`config.mk`:
```
export PLATFORM = ihp-sg13g2
export DESIGN_NAME = hazard_ctrl_unit
export DESIGN_NICKNAME = d
export VERILOG_FILES = /design/src/rtl/riscv_pipe_pkg.sv /design/src/rtl/pipe_shadow_slot.sv /design/src/rtl/hazard_ctrl_unit.sv
export SDC_FILE = /design/constraint.sdc
export NUM_CORES = 1
export LEC_CHECK = 0
export BUFFER_PORTS_ARGS = -buffer_cell sg13g2_buf_2
export CELL_PAD_IN_SITES_DETAIL_PLACEMENT = 1
export CELL_PAD_IN_SITES_GLOBAL_PLACEMENT = 1
export CORE_ASPECT_RATIO = 0.9
export CORE_MARGIN = 35
export CORE_UTILIZATION = 30
export CTS_CLUSTER_SIZE = 6
export DETAILED_ROUTE_END_ITERATION = 10
export GPL_TIMING_DRIVEN = 0
export PLACE_DENSITY = 0.55
export SETUP_SLACK_MARGIN = 0.2
export SYNTH_ARGS = -nofsm -noshare
export SYNTH_HDL_FRONTEND = slang
export SYNTH_SLANG_ARGS = --single-unit
```
`constraint.sdc`:
```
create_clock -name clk -period 3.29 [get_ports clk]
set_input_delay 0.329 -clock clk [delete_from_list [all_inputs] [get_ports clk]]
set_output_delay 0.329 -clock clk [all_outputs]
set_load 0.01 [all_outputs]
```
`src/rtl/riscv_pipe_pkg.sv`:
```
// Shared pipeline definitions: forwarding select codes, shadow-slot record, hazard match helper.
// Latency: n/a (types and pure functions only).
// Backpressure: n/a.
package riscv_pipe_pkg;

  // Width of register addresses held in the shadow slots (32 architectural regs).
  localparam int PIPE_AW = 5;

  // EXE operand source selects.
  localparam logic [1:0] FWD_RF  = 2'b00;  // register-file / ID/EXE operand
  localparam logic [1:0] FWD_WB  = 2'b01;  // result being written back
  localparam logic [1:0] FWD_MEM = 2'b10;  // ALU result sitting in MEM

  // Destination/source info shadowed for one in-flight instruction.
  typedef struct packed {
    logic               valid;
    logic [PIPE_AW-1:0] rd;
    logic               reg_write;
    logic               mem_read;
    logic [PIPE_AW-1:0] rs1;
    logic [PIPE_AW-1:0] rs2;
  } slot_t;

  // A slot produces register r. x0 is hardwired zero and never creates a hazard.
  function automatic logic hz_match(input slot_t s, input logic [PIPE_AW-1:0] r);
    return s.valid && s.reg_write && (s.rd == r) && (r != '0);
  endfunction

endpackage

```
`src/rtl/pipe_shadow_slot.sv`:
```
// One pipeline shadow slot: captures slot_i when load_i is high, otherwise becomes a bubble.
// Latency: 1 cycle (registered). Backpressure: none, updates every cycle.
// Ports: clk, reset (sync, active-high), load_i (take slot_i), slot_i (next record), slot_o (held record).
module pipe_shadow_slot
  import riscv_pipe_pkg::*;
(
  input  logic  clk,
  input  logic  reset,
  input  logic  load_i,
  input  slot_t slot_i,
  output slot_t slot_o
);

  slot_t slot_q;
  slot_t slot_d;

  // A bubble clears every field, not just valid, so stale rs/rd never leak anywhere.
  always_comb begin
    slot_d = '0;
    if (load_i) begin
      slot_d = slot_i;
    end
  end

  always_ff @(posedge clk) begin
    if (reset) begin
      slot_q <= '0;
    end else begin
      slot_q <= slot_d;
    end
  end

  assign slot_o = slot_q;

endmodule

```
`src/rtl/hazard_ctrl_unit.sv`:
```
// Hazard/forwarding controller for the 5-stage pipeline: stalls, flushes, EXE forwarding selects, perf counters.
// Latency: control outputs are combinational from shadow slots and ID/EXE inputs; slots advance every cycle.
// Backpressure: stall_f/stall_d hold the front end on load-use (or any RAW when forwarding is off); branch flush wins.
// Ports: clk, reset; ID instruction fields (id_*); pcsrc_e; stall_f/stall_d/flush_d/flush_e; fwd_a_e/fwd_b_e; stall_cnt/flush_cnt.
module hazard_ctrl_unit
  import riscv_pipe_pkg::*;
#(
  parameter int REG_AW     = PIPE_AW,  // must not exceed PIPE_AW
  parameter int FWD_EN     = 1,
  parameter int LOAD_STALL = 1,        // 1..3
  parameter int CNT_W      = 32
) (
  input  logic              clk,
  input  logic              reset,
  input  logic              id_valid,
  input  logic [REG_AW-1:0] id_rs1,
  input  logic [REG_AW-1:0] id_rs2,
  input  logic [REG_AW-1:0] id_rd,
  input  logic              id_reg_write,
  input  logic              id_mem_read,
  input  logic              pcsrc_e,
  output logic              stall_f,
  output logic              stall_d,
  output logic              flush_d,
  output logic              flush_e,
  output logic [1:0]        fwd_a_e,
  output logic [1:0]        fwd_b_e,
  output logic [CNT_W-1:0]  stall_cnt,
  output logic [CNT_W-1:0]  flush_cnt
);

  localparam logic [1:0] BUB_INIT = 2'(LOAD_STALL - 1);

  slot_t              id_slot;
  slot_t              exe_slot;
  slot_t              mem_slot;
  slot_t              wb_slot;
  logic [PIPE_AW-1:0] rs1_w;
  logic [PIPE_AW-1:0] rs2_w;
  logic               exe_load;
  logic               load_use;
  logic               raw_stall;
  logic               bub_stall;
  logic               hz_stall;
  logic [1:0]         bub_q;
  logic [1:0]         bub_d;
  logic [CNT_W-1:0]   stall_cnt_q;
  logic [CNT_W-1:0]   stall_cnt_d;
  logic [CNT_W-1:0]   flush_cnt_q;
  logic [CNT_W-1:0]   flush_cnt_d;

  assign rs1_w = PIPE_AW'(id_rs1);
  assign rs2_w = PIPE_AW'(id_rs2);

  always_comb begin
    id_slot           = '0;
    id_slot.valid     = 1'b1;
    id_slot.rd        = PIPE_AW'(id_rd);
    id_slot.reg_write = id_reg_write;
    id_slot.mem_read  = id_mem_read;
    id_slot.rs1       = rs1_w;
    id_slot.rs2       = rs2_w;
  end

  // EXE takes the ID instruction unless it is being bubbled; MEM and WB simply follow.
  assign exe_load = id_valid & ~flush_e;

  pipe_shadow_slot u_exe_slot (
    .clk    (clk),
    .reset  (reset),
    .load_i (exe_load),
    .slot_i (id_slot),
    .slot_o (exe_slot)
  );

  pipe_shadow_slot u_mem_slot (
    .clk    (clk),
    .reset  (reset),
    .load_i (1'b1),
    .slot_i (exe_slot),
    .slot_o (mem_slot)
  );

  pipe_shadow_slot u_wb_slot (
    .clk    (clk),
    .reset  (reset),
    .load_i (1'b1),
    .slot_i (mem_slot),
    .slot_o (wb_slot)
  );

  // Hazard detection. All stall sources are gated by id_valid so an empty ID never stalls.
  always_comb begin
    load_use  = 1'b0;
    raw_stall = 1'b0;
    bub_stall = 1'b0;
    if (FWD_EN != 0) begin
      load_use  = id_valid && exe_slot.mem_read &&
                  (hz_match(exe_slot, rs1_w) || hz_match(exe_slot, rs2_w));
      // Extra bubbles beyond the first come from the countdown.
      bub_stall = id_valid && (bub_q != 2'd0);
    end else begin
      raw_stall = id_valid &&
                  (hz_match(exe_slot, rs1_w) || hz_match(exe_slot, rs2_w) ||
                   hz_match(mem_slot, rs1_w) || hz_match(mem_slot, rs2_w) ||
                   hz_match(wb_slot,  rs1_w) || hz_match(wb_slot,  rs2_w));
    end
    hz_stall = load_use | raw_stall | bub_stall;
  end

  // A taken branch squashes the ID instruction, so it overrides any stall.
  assign stall_f = hz_stall & ~pcsrc_e;
  assign stall_d = hz_stall & ~pcsrc_e;
  assign flush_d = pcsrc_e;
  assign flush_e = pcsrc_e | hz_stall;

  // Forwarding: the younger producer in MEM beats WB.
  always_comb begin
    fwd_a_e = FWD_RF;
    fwd_b_e = FWD_RF;
    if (FWD_EN != 0) begin
      if (hz_match(mem_slot, exe_slot.rs1))     fwd_a_e = FWD_MEM;
      else if (hz_match(wb_slot, exe_slot.rs1)) fwd_a_e = FWD_WB;
      if (hz_match(mem_slot, exe_slot.rs2))     fwd_b_e = FWD_MEM;
      else if (hz_match(wb_slot, exe_slot.rs2)) fwd_b_e = FWD_WB;
    end
  end

  // Bubble countdown and saturating performance counters.
  always_comb begin
    bub_d = bub_q;
    if (pcsrc_e) begin
      bub_d = 2'd0;
    end else if (load_use) begin
      bub_d = BUB_INIT;
    end else if (bub_q != 2'd0) begin
      bub_d = bub_q - 2'd1;
    end

    stall_cnt_d = stall_cnt_q;
    if (stall_d && (stall_cnt_q != '1)) begin
      stall_cnt_d = stall_cnt_q + CNT_W'(1);
    end

    flush_cnt_d = flush_cnt_q;
    if (pcsrc_e && (flush_cnt_q != '1)) begin
      flush_cnt_d = flush_cnt_q + CNT_W'(1);
    end
  end

  always_ff @(posedge clk) begin
    if (reset) begin
      bub_q       <= 2'd0;
      stall_cnt_q <= '0;
      flush_cnt_q <= '0;
    end else begin
      bub_q       <= bub_d;
      stall_cnt_q <= stall_cnt_d;
      flush_cnt_q <= flush_cnt_d;
    end
  end

  assign stall_cnt = stall_cnt_q;
  assign flush_cnt = flush_cnt_q;

  // Fields carried for uniformity of the slot record but not consumed downstream.
  logic unused_slot_bits;
  assign unused_slot_bits = ^{mem_slot.rs1, mem_slot.rs2, mem_slot.mem_read,
                              wb_slot.rs1, wb_slot.rs2, wb_slot.mem_read};

endmodule

```
==> run_results.csv, run 1 <==
group,metric,value,unit
floorplan,n_tap_cell,0,
setup_path,crit_path_max_incr_delay,0.21,ns
timing,drv_fanout,1,
detailed_routing,drt_pass1_iterations,4,
clock_network,cts_buffers,17,
logic_synthesis,ys_seq_elements,98,
finish,diodes,0,
floorplan,fp.coreArea,30200,µm²
floorplan,start_util,31.0,%
global_routing,gr-usage-all-layers,5.23,%
clock_network,post_cts_resized,0,
power_and_ir_drop,power_density,240,nW/µm²
finish,final_layout_size_suffix_gt1_share,16.2,%
detailed_routing,final_antenna_net_count,0,
run_status,violations,"fanout limit",
power_and_ir_drop,p_comb_share,2.8,%
logic_synthesis,synthDistinctLibCells,31,
setup_path,critPathKind,"register to output port",
finish,fin_nets,788,
power_and_ir_drop,clkPwrFrac,39.8,%
clock_network,numClockSinks,98,
setup_path,startpoint,"u_exe_slot.slot_o[11]$_SDFF_PP0_",
finish,area_delta_synth_final,26.8,%
power_and_ir_drop,total_power,0.00284,W
timing,final-max-slew-violation-count,0,
logic_synthesis,avgSynthCellArea,17.4,µm²
floorplan,die_x,256,µm
clock_network,ctsHoldBuffers,0,
clock_network,htreeDepth,4,
min_path,hp-class,"input port to register",
timing,clock_skew,0.00440,ns
power_and_ir_drop,ir_drop,3110,µV
run_status,outcome,"finished with violations",
clock_network,clk_latency,0.30,ns
global_routing,grt_max_degree,17,
global_routing,antenna_found_initial,0,
power_and_ir_drop,p_sw_share,15.7,%
power_and_ir_drop,seqPwrFrac,57.4,%
finish,final_cell_mix,"buf_2, dfrbpq_1, tiehi",
timing,finalHoldViolCount,0,
detailed_routing,drc,0,
setup_path,path_cells,"and4_1 -> nand3_1 -> nor4_1 -> nor3_1 -> buf_2 -> inv_1 -> buf_1 -> buf_1 -> buf_2",
setup_path,crit_fanout,8,
setup_path,cp_slowest_cell,"buf_1",
floorplan,die_y,238,µm
global_routing,grt-ovfl-total,0,
detailed_routing,wl_per_cell,30.4,µm
setup_path,r2r_start,"u_exe_slot.slot_o[16]$_SDFF_PP0_",
power_and_ir_drop,p_leak,1130,nW
detailed_routing,vias,4361,
timing,rsz0062_at_grt,"false",
run,drv_cap,0,
timing,layout_min_cycle_time,2.02,ns
clock_network,cts_setup_buffers,0,
placement,dpl.hpwl,19300,µm
clock_network,cts.clk_slew.worst_paths,0.03,ns
global_routing,grt_pass1_vias,4671,
placement,place.gp.congestion,0.513,
power_and_ir_drop,power.switching,0.000446,W
detailed_routing,drt-vias-per-instance,5.60,
detailed_routing,drt-total-wl,23700,µm
floorplan,io_pins,93,
clock_network,cts_tree,"done",
timing,fmax,494,MHz
timing,fin_hold_ws,0.172,ns
setup_path,cp_data_arrival_time,1.70,ns
timing,setup_tns,0,ns
setup_path,end_kind,"output port",
timing,worstMarginPinSlew,0.373,ns
logic_synthesis,synth.cell_area,9360,µm²
floorplan,rows,43,
timing,timing.final.crit_share,61.5,%
floorplan,die-area,60800,µm²
detailed_routing,drt_iter0_drc,194,
placement,numPortBuffers,90,
timing,setup_viol,0,
timing,max_slew_margin,85.1,%
min_path,min_from,"id_rd[3]",
logic_synthesis,yosysWarnings,1,
power_and_ir_drop,internal_power,0.00239,W
clock_network,clockRootBuffer,"buf_8",
global_routing,grt_first_pass_wirelength,35200,µm
logic_synthesis,post_synth_inst_count,539,
logic_synthesis,ys_seq_area_share,51.3,%
setup_path,start_kind,"register",
setup_path,required,2.96,ns
clock_network,clockBufferDepth,2,
==> registers in the layout, indices dropped and copies added, names as in the netlist <==
register / flops
flush_cnt: 32
stall_cnt: 32
u_exe_slot.slot_o: 18
u_mem_slot.slot_o: 7
u_wb_slot.slot_o: 7
bub_q: 2
==> layer usage <==
layer | wire (µm) | track usage (%) | up-vias
Metal5 | 0 | 0 | -
Metal4 | 312 | 0.0356 | 0
Metal3 | 10100 | 8.22 | 45
Metal2 | 13300 | 13.2 | 1988
Metal1 | - | - | 2328
==> cells in the mapped netlist (all sizes together) <==
cell type / instances / share of area, %
buf: 34 / 3.3
or4: 4 / 0.62
nor2b: 30 / 2.9
mux2: 13 / 2.5
xor2: 19 / 2.9
nor3: 23 / 2.3
nand2: 20 / 1.6
nor4: 14 / 2.0
inv: 16 / 0.93
a221oi: 3 / 0.47
o21ai: 21 / 2.0
and4: 16 / 2.5
nor2: 53 / 4.2
nand4: 32 / 3.7
dfrbpq: 98 / 51
a21oi: 21 / 2.0
tiehi: 1 / 0.078
and3: 7 / 0.95
or3: 15 / 2.0
xnor2: 33 / 5.1
nand3: 32 / 3.1
nand3b: 2 / 0.27
and2: 32 / 3.1
==> worst max-delay path, delay by kind of cell, from the launching register on <==
family	cells	cell delay, ns
buf+inv	5	0.61
simple gates	4	0.58
flops	1	0.19
==> logic make-up after synthesis <==
kind of cell | synth area share, %
AOI/OAI and AO/OA | 4.54
xor gates and xnor gates | 8.07
buffers and inverters | 4.23
DFF | 51.3
muxes | 2.52
other | 0.0776
and+or+nand+nor | 29.2
==> metrics by stage <==
step	worst slack [ns]	cell area, µm²	cells	util [%]
final	1.27	11900	779	39.3
after global routing	0.999	11900	779	39.3
after CTS	1.19	11900	779	39.3
after detailed placement	1.15	11000	748	36.5
after global placement	1.39	10900	726	36.0
after floorplan	1.81	10100	636	-
==> cell type report <==
cell class,instances,area [µm²]
inverter,16,87.1
tie,98,711
clock buffer,17,749
sequential,98,4800
clock inverter,14,76.2
multi-input combinational,390,4150
buffer,34,308
timing repair buffer,112,976
fill,2134,18300
==> worst paths after layout <==
path,end,slack [ns],cells past startpoint
max,stall_f,1.27,9
min,u_exe_slot.slot_o[15]$_SDFF_PP0_,0.17,2
max reg2reg,u_exe_slot.slot_o[3]$_SDFF_PP0_,1.36,10
min reg2reg,u_mem_slot.slot_o[17]$_SDFF_PP0_,0.29,1
==> power by group through the flow <==
stage / registers (W) / clock network (W) / logic, W
2_1_floorplan: 0.00165 / 0 / 0.0000461
3_3_place_gp: 0.00165 / 0 / 0.0000721
3_5_place_dp: 0.00165 / 0 / 0.0000783
4_1_cts: 0.00163 / 0.00116 / 0.0000787
5_1_grt: 0.00163 / 0.00121 / 0.0000898
6_report: 0.00163 / 0.00113 / 0.0000782
No activity file was read; power rests on OpenSTA's default activity.
==> run 2, diff against run 1 <==
- ABC_AREA: not set -> 1
- PLACE_DENSITY: 0.55 -> 0.57
- clock period: 3.29 -> 1.91 ns (I/O delays scaled with it)
==> run 2 against run 1 <==
  * The run ends with fanout limit, setup timing unresolved
  * Clock power up 73%
  * Routed wire length up 39%
  * Non-clock buffer count up 309
  * Combinational power up 150%
  * Global-route usage up 1.6 points
  * Critical endpoint is now stall_cnt[12]$_SDFFE_PP0P_
  * Highest routed layer unchanged
==> run_results.csv, run 2 <==
group,metric,value,unit
logic_synthesis,post_synth_inst_count,582,
clock_network,cts_tree,"done",
logic_synthesis,synth_area_leaders,"dfrbpq_1, nor2_1, nand2_1",
finish,final_common_cell,"buf_1",
power_and_ir_drop,ir_drop,5440,µV
timing,max_slew_margin,88.3,%
power_and_ir_drop,p_leak,822,nW
power_and_ir_drop,total_power,0.00496,W
global_routing,top_usage_layer,"Metal2",
finish,fin_nets,1153,
floorplan,io_pins,93,
detailed_routing,drc,0,
clock_network,cts_buffers,17,
logic_synthesis,ys.flop_type,"dfrbpq_1",
placement,place.gp.congestion,0.509,
logic_synthesis,synthDistinctLibCells,31,
logic_synthesis,yosysTopAreaCellShare,53.2,%
timing,clock_skew,0.00477,ns
setup_path,start_kind,"register",
setup_path,crit_fanout,8,
placement,numPortBuffers,91,
global_routing,grt_max_degree,17,
floorplan,n_tap_cell,0,
timing,fmax,337,MHz
detailed_routing,drt-total-wl,32800,µm
global_routing,grtUsagemetal2,18.0,%
logic_synthesis,avgSynthCellArea,15.5,µm²
timing,fin_ws,-1.06,ns
timing,timing.final.crit_share,156,%
clock_network,clockRootBuffer,"buf_8",
detailed_routing,drt_pass1_iterations,5,
floorplan,rows,42,
detailed_routing,drt_iter0_drc,297,
placement,placed_cell_area,10800,µm²
power_and_ir_drop,power_density,322,nW/µm²
global_routing,grtUsagemetal4,1.11,%
run,drv_cap,0,
clock_network,clk_latency,0.30,ns
global_routing,grt-ovfl-total,0,
min_path,hp-class,"input port to register",
timing,worstMarginPinSlew,0.293,ns
timing,rsz0062_at_grt,"true",
floorplan,fp.coreArea,29000,µm²
logic_synthesis,ys_seq_area_share,53.2,%
detailed_routing,vias,6049,
floorplan,die-area,59300,µm²
finish,area_delta_synth_final,70.7,%
timing,layout_min_cycle_time,2.97,ns
finish,diodes,0,
finish,final_cell_mix,"buf_1, buf_2, tiehi",
setup_path,cp_data_arrival_time,3.13,ns
setup_path,end_kind,"register",
logic_synthesis,synth_common_cells,"dfrbpq_1, inv_1, nor2_1, nand2_1, a21oi_1",
run_status,violations,"fanout limit, setup timing",
timing,drv_fanout,1,
detailed_routing,dr_wl_metal3,12000,µm
timing,finalHoldViolCount,0,
detailed_routing,wl_metal2,18500,µm
placement,dpl_worst_slack,-0.850,ns
placement,dpl.hpwl,18100,µm
logic_synthesis,synth_area_leader_cell,"dfrbpq_1",
clock_network,clockBufferDepth,2,
logic_synthesis,synth.cell_area,9020,µm²
detailed_routing,final_antenna_net_count,0,
global_routing,gr-usage-metal3,9.30,%
clock_network,numClockSinks,98,
setup_path,critPathKind,"register to register",
global_routing,antenna_found_initial,0,
run_status,outcome,"finished with violations",
finish,final_layout_size_suffix_gt1_share,32.9,%
timing,setup_viol,66,
detailed_routing,metal4WireLength,2270,µm
floorplan,start_util,31.2,%
global_routing,grt_first_pass_wirelength,45800,µm
timing,final-max-slew-violation-count,0,
clock_network,htreeDepth,4,
logic_synthesis,ys_seq_elements,98,
logic_synthesis,synth_most_common_cell,"dfrbpq_1",
detailed_routing,wl_per_cell,28.7,µm
clock_network,cts.clk_slew.worst_paths,0.03,ns
finish,fin_util,53.2,%
detailed_routing,drt-vias-per-instance,5.29,
global_routing,grt_pass1_vias,6074,
global_routing,gr-usage-all-layers,6.83,%
floorplan,die_y,235,µm
logic_synthesis,yosysWarnings,1,
floorplan,die_x,253,µm
timing,fin_hold_ws,0.0423,ns
clock_network,ctsHoldBuffers,0,
finish,final_cell_area,15400,µm²
setup_path,required,2.07,ns
[run 2: critical path, cell delays in order (launching register included)]
cell and delay (ns):
dfrbpq_2 0.19, nand3_1 0.14, nor3_2 0.15, nand4_1 0.13, buf_2 0.13, nor3_2 0.09
buf_1 0.10, nand4_1 0.12, nor3_2 0.14, nand4_1 0.21, buf_1 0.12, buf_2 0.08
nor3_2 0.13, nand4_1 0.20, nor3_2 0.17, nand4_1 0.18, buf_4 0.16, buf_8 0.09
buf_16 0.08, nand3_1 0.05, nand2_1 0.07, nor2_1 0.11
[run 2: final timing paths]
check	slack, ns	end	start	cells after the start
worst min register to register	0.28	bub_q[0]$_SDFFE_PP0P_	bub_q[0]$_SDFFE_PP0P_	1
worst min-delay path	0.04	u_exe_slot.slot_o[15]$_SDFF_PP0_	id_rd[3]	2
worst max register to register	-1.06	stall_cnt[12]$_SDFFE_PP0P_	stall_cnt[0]$_SDFFE_PP0P_	21
worst max-delay path	-1.06	stall_cnt[12]$_SDFFE_PP0P_	stall_cnt[0]$_SDFFE_PP0P_	21
[run 2: per-layer routing]
layer / up-vias / share of wire, %
Metal1: 3004 / -
Metal5: - / 0
Metal2: 2835 / 56
Metal3: 210 / 37
Metal4: 0 / 6.9
[run 2: timing repair]
| item | CTS | global route |
|---|---|---|
| pin swaps | 59 | 47 |
| setup buffers | 289 | 37 |
| resized for setup | 116 | 133 |
| setup endpoints to repair | 74 | 77 |
[run 2: cells by family after synthesis]
| kind of cell | share of synthesized area [%] |
|---|---|
| AO/OA/AOI/OAI | 6.05 |
| flip-flops | 53.2 |
| XOR/XNOR | 4.34 |
| buffers and inverters | 6.98 |
| AND/OR/NAND/NOR | 29.3 |
| other | 0.0804 |
[run 2: where the power goes]
part	switching, W	total (W)	internal, W
Combinational	0.000110	0.000192	0.0000816
Sequential	0.0000110	0.00281	0.00280
Clock	0.000675	0.00195	0.00128
[run 2: cell type report]
| class | instances | area, µm² |
|---|---|---|
| Sequential cell | 98 | 4820 |
| Buffer | 21 | 350 |
| Fill cell | 2076 | 13600 |
| Multi-Input combinational cell | 385 | 4210 |
| Tie cell | 98 | 711 |
| Clock inverter | 14 | 76.2 |
| Clock buffer | 17 | 749 |
| Timing Repair Buffer | 434 | 4030 |
| Inverter | 77 | 459 |
[run 2: per-stage QoR]
| stage | std cells | setup TNS (ns) |
|---|---|---|
| CTS | 1107 | -17.62 |
| global placement | 770 | -27.24 |
| global route | 1144 | -45.45 |
| detailed placement | 787 | -32.62 |
| floorplan | 679 | -5.48 |
| finish | 1144 | -35.77 |
==> run 3, diff against run 2 <==
- CORE_ASPECT_RATIO: 0.9 -> 1.1
- PLACE_DENSITY: 0.57 -> 0.55
- SYNTH_HIERARCHICAL: not set -> 1
==> run 3 against run 2 <==
  * The run still ends with fanout limit, setup timing unresolved
  * Sequential power barely moved
  * Clock power barely moved
  * First-iteration DRC count shrank 32%
  * Maximum frequency decreased by 12%
  * Clock skew hardly changed
  * Critical path depth up 17
  * Routed wire length shrank 10%
  * Cell count decreased by 10%
  * Combinational power rose by 14%
  * Final area down 2.4%
  * Synthesized cell count rose by 8.9%
  * Worst setup slack worse by 0.39 ns
  * Critical path type unchanged
  * Critical endpoint is now flush_cnt[17]$_SDFFE_PP0P_
  * Largest cell class unchanged
  * Largest power group unchanged
==> run_results.csv, run 3 <==
group,metric,value,unit
run_status,outcome,"finished with violations",
run_status,violations,"fanout limit, setup timing",
timing,fmax,298,MHz
timing,finalHoldViolCount,0,
setup_path,critPathKind,"register to register",
floorplan,rows,48,
floorplan,die_x,240,µm
power_and_ir_drop,ir_drop,6530,µV
clock_network,cts_buffers,17,
global_routing,grt_first_pass_wirelength,40800,µm
placement,numPortBuffers,92,
global_routing,antenna_found_initial,0,
floorplan,die_y,257,µm
floorplan,start_util,31.0,%
global_routing,grt_pass1_vias,5431,
placement,dpl.hpwl,20100,µm
clock_network,clockRootBuffer,"buf_8",
power_and_ir_drop,p_leak,988,nW
timing,fin_ws,-1.45,ns
detailed_routing,metal4WireLength,714,µm
logic_synthesis,post_synth_inst_count,634,
detailed_routing,vias,5383,
finish,final_common_cell,"buf_1",
finish,final_cell_mix,"buf_1, buf_2, tiehi",
timing,rsz0062_at_grt,"true",
floorplan,n_tap_cell,0,
timing,final-max-slew-violation-count,0,
clock_network,clockBufferDepth,2,
finish,final_layout_size_suffix_gt1_share,34.0,%
timing,setup_tns,-48.92,ns
setup_path,path_common_cell,"buf_1",
floorplan,fp.coreArea,30800,µm²
finish,final_cell_area,15000,µm²
floorplan,io_pins,93,
setup_path,cp_num_buf_inv,23,
detailed_routing,drt-total-wl,29400,µm
detailed_routing,wl_metal2,17600,µm
detailed_routing,drt-vias-per-instance,5.23,
finish,area_delta_synth_final,57.2,%
timing,clock_skew,0.00477,ns
setup_path,crit_fanout,3,
setup_path,end_kind,"register",
power_and_ir_drop,power_density,331,nW/µm²
clock_network,clk_latency,0.31,ns
clock_network,htreeDepth,4,
detailed_routing,drt_iter0_drc,203,
setup_path,cp_slowest_cell,"dfrbpq_2",
finish,diodes,0,
logic_synthesis,avgSynthCellArea,15.1,µm²
detailed_routing,wl_per_cell,28.6,µm
floorplan,die-area,61800,µm²
timing,worstMarginPinSlew,0.308,ns
setup_path,start_kind,"register",
timing,setup_viol,64,
clock_network,ctsHoldBuffers,0,
detailed_routing,final_antenna_net_count,0,
timing,drv_fanout,1,
detailed_routing,drc,0,
clock_network,numClockSinks,98,
setup_path,crit_path_max_incr_delay,0.20,ns
placement,placed_cell_area,11500,µm²
timing,max_slew_margin,87.7,%
min_path,hp-class,"input port to register",
clock_network,cts_tree,"done",
logic_synthesis,synth.cell_area,9570,µm²
logic_synthesis,yosysWarnings,6,
global_routing,grt_max_degree,17,
timing,timing.final.crit_share,176,%
placement,place.gp.congestion,0.498,
timing,layout_min_cycle_time,3.36,ns
global_routing,grt-ovfl-total,0,
run,drv_cap,0,
clock_network,cts.clk_slew.worst_paths,0.03,ns
finish,fin_nets,1038,
global_routing,gr-usage-all-layers,5.91,%
detailed_routing,dr_wl_metal3,11100,µm
setup_path,r2r_slack,-1.45,ns
setup_path,critical-path-top-delay-family,"buffers and inverters",
detailed_routing,drt_pass1_iterations,4,
setup_path,cp_data_arrival_time,3.54,ns
setup_path,required,2.09,ns
## run 3: path summary, 6_finish.rpt
path,from,end,cells after the start
min,id_rd[4],u_exe_slot/slot_o[16]$_SDFF_PP0_,2
max reg2reg,flush_cnt[0]$_SDFFE_PP0P_,flush_cnt[17]$_SDFFE_PP0P_,38
max,flush_cnt[0]$_SDFFE_PP0P_,flush_cnt[17]$_SDFFE_PP0P_,38
min reg2reg,u_mem_slot/slot_o[11]$_SDFF_PP0_,u_wb_slot/slot_o[11]$_SDFF_PP0_,1
## run 3: cell type report
type,count,area [µm²]
Tie cell,101,733
Clock buffer,18,757
Sequential cell,98,4820
Buffer,26,555
Timing Repair Buffer,267,3150
Fill cell,2160,15800
Multi-Input combinational cell,436,4550
Inverter,70,406
Clock inverter,14,76.2
## run 3: report_power, final
part	switching, W	internal, W
clock	0.000670	0.00128
sequential	0.00000953	0.00280
combinational	0.000120	0.0000986
total	0.000799	0.00418
## run 3: through the flow
| step | power, W | hold slack (ns) | util [%] | setup WS (ns) | instances |
|---|---|---|---|---|---|
| after floorplan | 0.00294 | 0.251 | - | -0.516 | 731 |
| after global placement | 0.00300 | 0.264 | 36.8 | -1.19 | 823 |
| after detailed placement | 0.00301 | 0.271 | 37.4 | -1.72 | 847 |
| after CTS | 0.00501 | 0.0110 | 45.6 | -1.01 | 977 |
| after global routing | 0.00512 | 0.00457 | 48.8 | -1.67 | 1030 |
| final | 0.00498 | 0.0361 | 48.8 | -1.45 | 1030 |
## run 3: metal layers
layer	GRT usage [%]	part of all wire (%)	vias to the layer above
Metal1	-	-	2816
Metal5	0	0	-
Metal2	16.1	60	2486
Metal4	0.161	2.4	0
Metal3	8.23	38	81
## run 3: repair_timing
item | CTS | global route
resized for setup | 137 | 73
hold endpoints to repair | 0 | 0
setup buffers | 98 | 53
pin swaps | 53 | 55
endpoints found under the setup margin | 75 | 75
